### src/rtl/satd_blk_sched.sv
// rtl/satd_blk_sched.sv - row-stream scheduler and cost accumulator for the 4x4 Hadamard SATD unit
module satd_blk_sched #(
  parameter int BLK_W   = 8,
  parameter int HAD_LAT = 3
) (
  input  logic                 clk,
  input  logic                 rst_n,
  input  logic                 start,
  input  logic                 in_valid,
  output logic                 in_ready,
  input  logic [8*BLK_W-1:0]   cur_row,
  input  logic [8*BLK_W-1:0]   ref_row,
  output logic [31:0]          had_cur0,
  output logic [31:0]          had_cur1,
  output logic [31:0]          had_cur2,
  output logic [31:0]          had_cur3,
  output logic [31:0]          had_ref0,
  output logic [31:0]          had_ref1,
  output logic [31:0]          had_ref2,
  output logic [31:0]          had_ref3,
  input  logic [15:0]          had_4x4,
  output logic                 busy,
  output logic                 satd_valid,
  output logic [23:0]          satd
);

  localparam int RW = 8 * BLK_W;
  // Column and strip counts are both BLK_W/4, so one terminal index serves both.
  localparam logic [1:0] LAST_IDX = 2'(BLK_W / 4 - 1);

  typedef enum logic [2:0] {
    IDLE,
    LOAD,
    ISSUE,
    DRAIN,
    DONE
  } state_t;

  state_t               state;
  logic [RW-1:0]        cur_buf [4];
  logic [RW-1:0]        ref_buf [4];
  logic [RW-1:0]        cur_sh  [4];
  logic [RW-1:0]        ref_sh  [4];
  logic [1:0]           row_cnt;
  logic [1:0]           col_cnt;
  logic [1:0]           strip_cnt;
  logic [HAD_LAT-1:0]   vld_sr;
  logic [HAD_LAT-1:0]   vld_sr_nxt;
  logic [23:0]          acc;
  logic [23:0]          acc_nxt;
  logic                 issue;
  logic                 row_acc;

  assign issue      = (state == ISSUE);
  assign row_acc    = in_valid & in_ready;
  assign vld_sr_nxt = (vld_sr << 1) | HAD_LAT'(issue);
  assign acc_nxt    = acc + (vld_sr[HAD_LAT-1] ? {8'd0, had_4x4} : 24'd0);

  // Left-align the selected 32-bit column so it can be taken from the top of each row.
  always_comb begin
    for (int r = 0; r < 4; r++) begin
      cur_sh[r] = cur_buf[r] << {col_cnt, 5'd0};
      ref_sh[r] = ref_buf[r] << {col_cnt, 5'd0};
    end
  end

  assign had_cur0 = issue ? cur_sh[0][RW-1 -: 32] : 32'd0;
  assign had_cur1 = issue ? cur_sh[1][RW-1 -: 32] : 32'd0;
  assign had_cur2 = issue ? cur_sh[2][RW-1 -: 32] : 32'd0;
  assign had_cur3 = issue ? cur_sh[3][RW-1 -: 32] : 32'd0;
  assign had_ref0 = issue ? ref_sh[0][RW-1 -: 32] : 32'd0;
  assign had_ref1 = issue ? ref_sh[1][RW-1 -: 32] : 32'd0;
  assign had_ref2 = issue ? ref_sh[2][RW-1 -: 32] : 32'd0;
  assign had_ref3 = issue ? ref_sh[3][RW-1 -: 32] : 32'd0;

  always_ff @(posedge clk or negedge rst_n) begin
    if (!rst_n) begin
      state      <= IDLE;
      row_cnt    <= 2'd0;
      col_cnt    <= 2'd0;
      strip_cnt  <= 2'd0;
      vld_sr     <= '0;
      acc        <= 24'd0;
      satd       <= 24'd0;
      satd_valid <= 1'b0;
      busy       <= 1'b0;
      in_ready   <= 1'b0;
      for (int r = 0; r < 4; r++) begin
        cur_buf[r] <= '0;
        ref_buf[r] <= '0;
      end
    end else begin
      satd_valid <= 1'b0;
      vld_sr     <= vld_sr_nxt;
      if (state != IDLE) begin
        acc <= acc_nxt;
      end
      unique case (state)
        IDLE: begin
          if (start) begin
            state     <= LOAD;
            acc       <= 24'd0;
            row_cnt   <= 2'd0;
            col_cnt   <= 2'd0;
            strip_cnt <= 2'd0;
            busy      <= 1'b1;
            in_ready  <= 1'b1;
          end
        end
        LOAD: begin
          if (row_acc) begin
            cur_buf[row_cnt] <= cur_row;
            ref_buf[row_cnt] <= ref_row;
            row_cnt          <= row_cnt + 2'd1;
            if (row_cnt == 2'd3) begin
              state    <= ISSUE;
              col_cnt  <= 2'd0;
              in_ready <= 1'b0;
            end
          end
        end
        ISSUE: begin
          if (col_cnt == LAST_IDX) begin
            col_cnt <= 2'd0;
            if (strip_cnt == LAST_IDX) begin
              state <= DRAIN;
            end else begin
              strip_cnt <= strip_cnt + 2'd1;
              state     <= LOAD;
              in_ready  <= 1'b1;
            end
          end else begin
            col_cnt <= col_cnt + 2'd1;
          end
        end
        DRAIN: begin
          // Leave as the final return is being captured so its cost lands in satd.
          if (vld_sr_nxt == '0) begin
            state      <= DONE;
            satd       <= acc_nxt;
            satd_valid <= 1'b1;
            busy       <= 1'b0;
          end
        end
        DONE: begin
          state <= IDLE;
        end
        default: begin
          state <= IDLE;
        end
      endcase
    end
  end

endmodule
### config.mk
export PLATFORM = ihp-sg13g2
export DESIGN_NAME = satd_blk_sched
export DESIGN_NICKNAME = d
export VERILOG_FILES = /design/src/rtl/satd_blk_sched.sv
export SDC_FILE = /design/constraint.sdc
export NUM_CORES = 1
export LEC_CHECK = 0
export BUFFER_PORTS_ARGS = -buffer_cell sg13g2_buf_2
export CORE_MARGIN = 25
export CORE_UTILIZATION = 45
export CTS_CLUSTER_SIZE = 4
export DETAILED_ROUTE_END_ITERATION = 12
export GPL_ROUTABILITY_DRIVEN = 0
export PLACE_DENSITY_LB_ADDON = 0.08
export SLEW_MARGIN = 25
export SYNTH_ARGS = -nofsm -noshare
export SYNTH_HDL_FRONTEND = slang
export SYNTH_SLANG_ARGS = --single-unit
### constraint.sdc
create_clock -name clk -period 4.9 [get_ports clk]
set_input_delay 0.49 -clock clk [delete_from_list [all_inputs] [get_ports clk]]
set_output_delay 0.49 -clock clk [all_outputs]
set_load 0.005 [all_outputs]
==> results of run 1 <==
-- logic make-up (layout without fill, tap and decap cells) --
kind of cell,count (synthesis),in the layout
and+or+nand+nor,716,716
DFF,575,575
muxes,519,519
AOI/OAI and AO/OA,408,408
buffers and inverters,244,1010
xor gates and xnor gates,38,38
-- sequential cells by signal (all words and copies together) (netlist names) --
register / flops
satd_valid: 1
vld_sr: 3
col_cnt: 2
in_ready: 1
state: 3
satd: 24
busy: 1
acc: 24
cur_buf: 256
strip_cnt: 2
ref_buf: 256
row_cnt: 2
-- cells in the final DEF, fill, tap and decap left out, types with 8 or more instances in the layout --
master,Yosys,routed
o21ai_1,69,69
a21o_1,13,13
xor2_1,10,10
nand3_1,18,18
nor2b_1,273,273
nand2_1,55,55
and2_1,14,14
a221oi_1,8,8
a21oi_1,304,304
buf_2,58,435
mux2_1,519,519
nand3b_1,9,9
buf_1,138,333
inv_1,30,31
nor3_1,20,20
buf_16,0,209
a22oi_1,11,11
dfrbpq_1,575,575
xnor2_1,28,28
nor2_1,288,288
-- stage by stage --
stage / instances / util / hold WS, ps / power (µW)
6_report: 3266 / 0.585 / 206 / 22500
5_1_grt: 3266 / 0.585 / 214 / 23400
3_5_place_dp: 3056 / 0.498 / 201 / 14300
4_1_cts: 3266 / 0.585 / 210 / 22600
3_3_place_gp: 3056 / 0.498 / 196 / 14200
2_1_floorplan: 2500 / - / 193 / 12800
-- layout make-up --
| type | count | area share |
|---|---|---|
| timing repair buffer | 768 | 0.0994 |
| clock inverter | 1 | 0.0000850 |
| inverter | 32 | 0.00278 |
| clock buffer | 209 | 0.148 |
| sequential | 575 | 0.440 |
| multi-input combinational | 1681 | 0.310 |
-- final timing paths --
path,start,depth (start not counted),endpoint
setup / recovery,state[1],11,had_ref0[26]
hold / removal,vld_sr[0],0,vld_sr[1]
setup reg to reg,in_ready,8,cur_buf[201]
hold reg to reg,vld_sr[0],0,vld_sr[1]
max in group asynchronous,rst_n,7,ref_buf[19]
min in group asynchronous,rst_n,2,cur_buf[81]
-- critical path, stage by stage, from the launching register on --
cell      delay (ps)
dfrbpq_1         270
nand2b_1         130
nor2_1           130
nand2b_1         280
buf_2            200
buf_1            190
buf_1            200
buf_1            160
buf_1            140
buf_1            140
nor2_1            90
buf_2             90
-- where the power goes --
group	internal (µW)	switching, µW
clock	6180	2080
combinational	2250	1950
sequential	9310	723
total	17700	4760
-- metal layers --
layer	wire length [µm]	GRT usage	vias up	part of all wire
Metal2	55800	0.218	9361	0.50
Metal3	54000	0.171	137	0.49
Metal4	834	0	2	0.0075
Metal5	14	0	-	0.00013
Metal1	-	-	10500	-
==> metrics, run 1 <==
final instance area=64,000 µm²; initial antenna violation count=1; Syn Nets=2,648; fin crit period=2920 ps; detailed placement HPWL=86.5 mm; Max-Cap Viols=0; CTS tree=done; main combinational cell family by area after synthesis=multiplexers; initial core utilization=0.457; Die ar.=147,000 µm²; Reg area=28,200 µm²; core area=109,000 µm²; Setup WS pre-CTS=2160 ps; Yosys warnings=1; XOR/XNOR Fraction of Synth Area=0.0110; largest net degree at the start of global routing=17; total setup violations reported at the end of the flow=0; Fill cells=5,452; most frequent cell after synthesis=dfrbpq_1; Die X=383 µm; Rows=87; Max FO, Critical Path=8; Starting DRT DRC Count=734; RSZ-0062 raised after global routing=no; DR vias=20,000; Worst Path Arrival=2430 ps; worst slew pin tran=653 ps; Buffers on Ports=430; R2R Setup Slk=2540 ps; WS Path Type=flip-flop to output pin; Die Height=383 µm; Worst-path clk slew=20 ps; post-route setup slack=1980 ps; DRC=0; post-CTS sizing=0; simple-gate share of the synthesized area=0.120; fin crit share=0.595; antenna-violating nets left=0; max-fanout violation count=1; Syn Area/Cell=20.0 µm²; Worst-Skew Late Latency=400 ps; final hold vios=0; n_diodes=0; Tap Count=0; Setup crit end kind=output pin; Mapped Cells=2,500; DR pass1 iterations=4; failing checks=max-fanout violations; Vias/cell=6.13; clk_skew=12.1 ps; vias in the first global route=22,300; post-synthesis sequential area ratio=0.564; I/O pin count=431; share of cells above drive strength 1=0.199; Avg WL per Cell=33.9 µm; Hold-fix buffers, CTS=0; worst vdd ir=5600 µV; Routed Wire Length=111 mm; top post-synthesis cells by area=dfrbpq_1, mux2_1, a21oi_1, nor2b_1, nor2_1; Synth Register Bits=575; Yosys cell types=33; Clock Tree Root=buf_16; Setup crit start kind=flip-flop; first-pass GRT wire length=166 mm; number of buffers added for setup after CTS=0; grt total ovfl=0; Clock Tree Buf Depth=4; Placed Instance Area=54,500 µm²; Top FF cell, synth=dfrbpq_1; Pwr Density=352 nW/µm²; Hold Path Class=flip-flop to flip-flop; area fraction in compound gates after synthesis=0.0766; post-synthesis mux area share=0.188; status=finished, violations left; Worst slew margin=0.740; clock sinks=575; gr usage total=0.0963; Lkg Pwr=3.41 µW; Multi-input gate area=19,800 µm²; Syn Std Cell Area=50,000 µm²; top-area cell type share of the netlist area=0.564; Fmax achieved=0.343 GHz; CTS buffer count=193; H-tree levels=5; Required @ worst endpoint=4410 ps; commonest cells in the synthesized netlist=dfrbpq_1, mux2_1, a21oi_1, nor2_1, nor2b_1; count of final max-slew check failures=0; cell taking the most area after synthesis=dfrbpq_1; area grow syn2layout=28.1%; NumNets Final=3,399; Setup TNS=0 ps
(Power assumes the default switching activity.)
==> inputs of run 2 (changes only) <==
clock period = 2.73 ns   (was 4.9 ns; I/O delays follow)
==> run 2 against run 1 <==
Against the previous run: the flow still finishes with violations (max-fanout violations); routed wire length increased by 0.30%; power is 80% higher; count of clock-buffer cells in the layout unchanged; register-to-register slack got worse by 1900 ps; sequential cell count unchanged; sequential share of layout area fell by 0.27 points.
==> metrics, run 2 (synthesized netlist as in run 1, its figures left out) <==
Hold Path Class=input port to flip-flop; Worst slew margin=0.761; WS Path Type=flip-flop to output pin; worst slew pin tran=600 ps; Fmax achieved=0.456 GHz; Max FO, Critical Path=8; Required @ worst endpoint=2460 ps; clk_skew=7.15 ps; R2R Setup Slk=680 ps; Worst-path clk slew=20 ps; antenna-violating nets left=0; initial antenna violation count=2; fin crit period=2190 ps; failing checks=max-fanout violations; Clock Tree Root=buf_16; DR vias=20,300; gr usage total=0.0970; Vias/cell=6.15; first-pass GRT wire length=168 mm; hold path start=ref_row[30]; Die ar.=147,000 µm²; post-CTS sizing=0; CTS tree=done; status=finished, violations left; area grow syn2layout=28.9%; worst hold endpoint=ref_buf[222]; Setup TNS=0 ps; Tap Count=0; total power=40,500 µW; total setup violations reported at the end of the flow=0; grt total ovfl=0; largest net degree at the start of global routing=17; biggest regs=cur_buf x256, ref_buf x256; Lkg Pwr=3.39 µW; DR pass1 iterations=5; Buffers on Ports=430; Reg area=28,200 µm²; Routed Wire Length=111 mm; count of final max-slew check failures=0; fin crit share=0.803; Critical R2R Launch=vld_sr[2]; r2r worst-path depth=10; Worst Path Arrival=1920 ps; worst vdd ir=10,800 µV; Worst-Skew Late Latency=400 ps; most frequent cells in the layout=dfrbpq_1, mux2_1, buf_2; I/O pin count=431; final hold vios=0; share of cells above drive strength 1=0.209; H-tree levels=5; Pwr Density=628 nW/µm²; final core utilization=0.589; Max-Cap Viols=0; Die Height=383 µm; Rows=87; Setup crit start kind=flip-flop; FF-to-FF End=satd[13]; Die X=383 µm; Multi-input gate area=19,800 µm²; CTS buffer count=193; detailed placement HPWL=86.7 mm; DRC=0; Clock Tree Buf Depth=4; Starting DRT DRC Count=771; vias in the first global route=22,300; Fill cells=5,428; clock sinks=575; max-fanout violation count=1; hold path cells=2; RSZ-0062 raised after global routing=no; NumNets Final=3,427; Avg WL per Cell=33.7 µm; Setup crit end kind=output pin; core area=109,000 µm²; initial core utilization=0.457; commonest non-fill, non-tap cell in the layout=dfrbpq_1
[run 2: changes by cell type in the layout (fill, tap and decap cells not counted)]
cell and change:
dlygate4sd3_1 +2, buf_4 +7, buf_1 -10, buf_8 +4
buf_2 +25, antennanp +1
[run 2: power by group]
group	total (µW)	switching [µW]	internal, µW
Clock	14800	3730	11100
Sequential	18000	1280	16700
Combinational	7660	3550	4110
[run 2: what timing repair did]
action,CTS,global route
hold endpoints to repair,5,0
hold buffers,2,0
setup buffers,0,0
[run 2: per-stage QoR]
step | setup WS [ps] | hold slack (ps) | cell area, µm² | cells
6_report | 537 | 95.6 | 64400 | 3295
5_1_grt | 240 | 10.5 | 64400 | 3295
4_1_cts | 412 | 1.47 | 64400 | 3294
3_5_place_dp | 591 | 200 | 54900 | 3082
3_3_place_gp | 629 | 196 | 54900 | 3082
2_1_floorplan | 1050 | 193 | 50000 | 2500
[run 2: layer usage]
| layer | vias to the layer above | share of wire | wire, µm | GRT usage |
|---|---|---|---|---|
| Metal3 | 160 | 0.48 | 53500 | 0.169 |
| Metal5 | - | 0.00061 | 68 | 0.000782 |
| Metal4 | 4 | 0.0086 | 955 | 0.000568 |
| Metal2 | 9487 | 0.51 | 56400 | 0.222 |
| Metal1 | 10600 | - | - | - |
[run 2: final cells by class]
cell class                      count  share of cell area
Clock inverter                      1           0.0000845
Clock buffer                      209               0.147
Sequential cell                   575               0.437
Inverter                           32             0.00276
Timing Repair Buffer              796               0.105
Antenna cell                        1           0.0000845
Multi-Input combinational cell   1681               0.308
[run 2: worst max path at each step]
stage	slack (ps)	cells after the start	start	end
floorplan	1050	11	had_4x4[0]	satd[15]
global placement	630	10	had_4x4[0]	satd[15]
detailed placement	590	8	in_valid	ref_buf[233]
CTS	410	9	state[1]	had_cur1[6]
global route	240	9	state[1]	had_cur1[6]
finish	540	9	state[1]	had_cur1[6]
[run 2: worst max-delay path, stage by stage, from the launching register on]
cell and delay (ps):
dfrbpq_1 260, nand2b_1 130, nor2_1 130, nand2b_1 130, buf_2 200, buf_1 160
buf_1 150, buf_1 170, nor2_1 100, buf_2 90
==> inputs of run 3 (changes only) <==
clock period = 2.1 ns   (was 2.73 ns; I/O delays follow)
==> run 3 against run 2 <==
Against the previous run: the run still ends with max-fanout violations unresolved; non-clock buffer count increased by 138; hold slack worse by 37 ps; clock power is 30% higher; setup slack got worse by 400 ps; utilization rose by 2.1 points; final area grew 3.6%; sequential power increased by 30%; power up 31%; die area did not move; routed wire length is 2.4% higher; critical path type is now flip-flop to flip-flop; largest power group unchanged.
==> metrics, run 3 (synthesized netlist as in run 1, its figures left out) <==
status=finished, violations left; failing checks=max-fanout violations; I/O pin count=431; max-fanout violation count=1; n_diodes=0; DRC=0; Reg power frac=0.442; Fmax achieved=0.510 GHz; Clock Tree Root=buf_16; Int Pwr=41,700 µW; NumNets Final=3,565; hold path start=cur_row[27]; core area=109,000 µm²; hold path cells=2; count of final max-slew check failures=0; Max-Cap Viols=0; final core utilization=0.610; Hold Path Class=input port to flip-flop; Net Sw Frac=0.213; CP max-delay cell=dfrbpq_1; antenna-violating nets left=0; first-pass GRT wire length=170 mm; initial antenna violation count=1; Critical R2R Launch=vld_sr[2]; net load switching power=11,300 µW; total setup violations reported at the end of the flow=0; CP dominant cell by count=buf_1; fin crit period=1960 ps; area grow syn2layout=33.5%; Required @ worst endpoint=2380 ps; Starting DRT DRC Count=795; vias in the first global route=22,800; clock group share of total power=0.364; Die Height=383 µm; RSZ-0062 raised after global routing=no; Pwr Density=795 nW/µm²; R2R Setup Slk=140 ps; Clock Tree Buf Depth=4; commonest non-fill, non-tap cell in the layout=dfrbpq_1; Worst-path clk slew=20 ps; Vias/cell=6.10; Setup crit start kind=flip-flop; clock sinks=575; CP Cell Sequence=buf_1, buf_1, buf_1, a21oi_1, nor3_1, and2_1, nand3_1, a21oi_2, o21ai_1, xnor2_1, mux2_1; Die ar.=147,000 µm²; final hold vios=0; initial core utilization=0.457; gr usage total=0.0982; Lkg Pwr=3.30 µW; total power=53,000 µW; most frequent cells in the layout=dfrbpq_1, mux2_1, buf_2; DR vias=20,900; DR pass1 iterations=5; CTS tree=done; Worst Path Arrival=2240 ps; Tap Count=0; worst vdd ir=9070 µV; WS Path Type=flip-flop to flip-flop; fin crit share=0.934; Setup TNS=0 ps; Worst slew margin=0.848; Avg WL per Cell=33.1 µm; biggest regs=cur_buf x256, ref_buf x256; CTS buffer count=193; Fill cells=5,240; Combinational Power Share=0.195; Buffers on Ports=430; detailed placement HPWL=87.3 mm; share of cells above drive strength 1=0.213; Setup crit end kind=flip-flop; H-tree levels=5; worst slew pin tran=381 ps; Rows=87; Critical Path Max Stage Delay=250 ps; clk_skew=13.1 ps; Die X=383 µm; FF-to-FF End=satd[22]; Routed Wire Length=114 mm; Max FO, Critical Path=8; Worst-Skew Late Latency=400 ps; grt total ovfl=0; r2r worst-path depth=11; largest net degree at the start of global routing=17; worst hold endpoint=cur_buf[155]
-- run 3: stage by stage --
| stage | hold WS (ps) | area (µm²) | instances | worst slack, ps |
|---|---|---|---|---|
| after global routing | 1.97 | 66700 | 3432 | 12.3 |
| after detailed placement | 199 | 55400 | 3108 | 175 |
| after floorplan | 193 | 50000 | 2500 | 432 |
| final | 58.5 | 66700 | 3432 | 139 |
| after global placement | 198 | 55400 | 3108 | 218 |
| after CTS | 0.138 | 66500 | 3421 | 18.2 |
-- run 3: repair_timing --
| action | in CTS | in global routing |
|---|---|---|
| gates cloned | 0 | 0 |
| setup endpoints to repair | 61 | 159 |
| gates resized for setup | 1 | 12 |
| endpoints found under the hold margin | 357 | 18 |
| setup buffers | 1 | 1 |
| hold buffers | 102 | 10 |
-- run 3: metal layers --
metal,part of all wire,routed length [µm],track usage
Metal5,0.00025,28,0
Metal3,0.48,54700,0.172
Metal4,0.0097,1100,0.000398
Metal2,0.51,57700,0.224
-- run 3: layout make-up --
class,instances,area [µm²],share of cell area
Clock buffer,209,9480,0.142
Multi-Input combinational cell,1681,19800,0.297
Inverter,32,178,0.00266
Clock inverter,1,5.44,0.0000816
Sequential cell,575,28200,0.422
Timing Repair Buffer,934,9080,0.136
-- run 3: how the worst max path moves through the flow --
stage          startpoint           end  slack [ps]  cells after the start
2_1_floorplan      acc[0]      satd[15]         430                     12
3_3_place_gp   had_4x4[0]      satd[13]         220                     11
3_5_place_dp   had_4x4[0]       acc[15]         170                     11
4_1_cts          state[2]  had_cur0[26]          20                     10
5_1_grt          state[2]  had_cur2[30]          10                     10
6_report        vld_sr[2]      satd[22]         140                     11
-- run 3: critical path: cells and delay by family (launching register included) --
family / cells / cell delay (ps)
compound gates: 3 / 400
xor+xnor: 1 / 140
buf+inv: 3 / 520
mux: 1 / 120
flops: 1 / 250
simple gates: 3 / 390
-- run 3: power by group through the flow --
stage	logic [µW]	clock network, µW	registers (µW)
after floorplan	7080	0	22800
after global placement	10000	0	23400
after detailed placement	10200	0	23500
after CTS	10400	19400	23400
after global routing	11400	19900	23800
final	10300	19300	23400
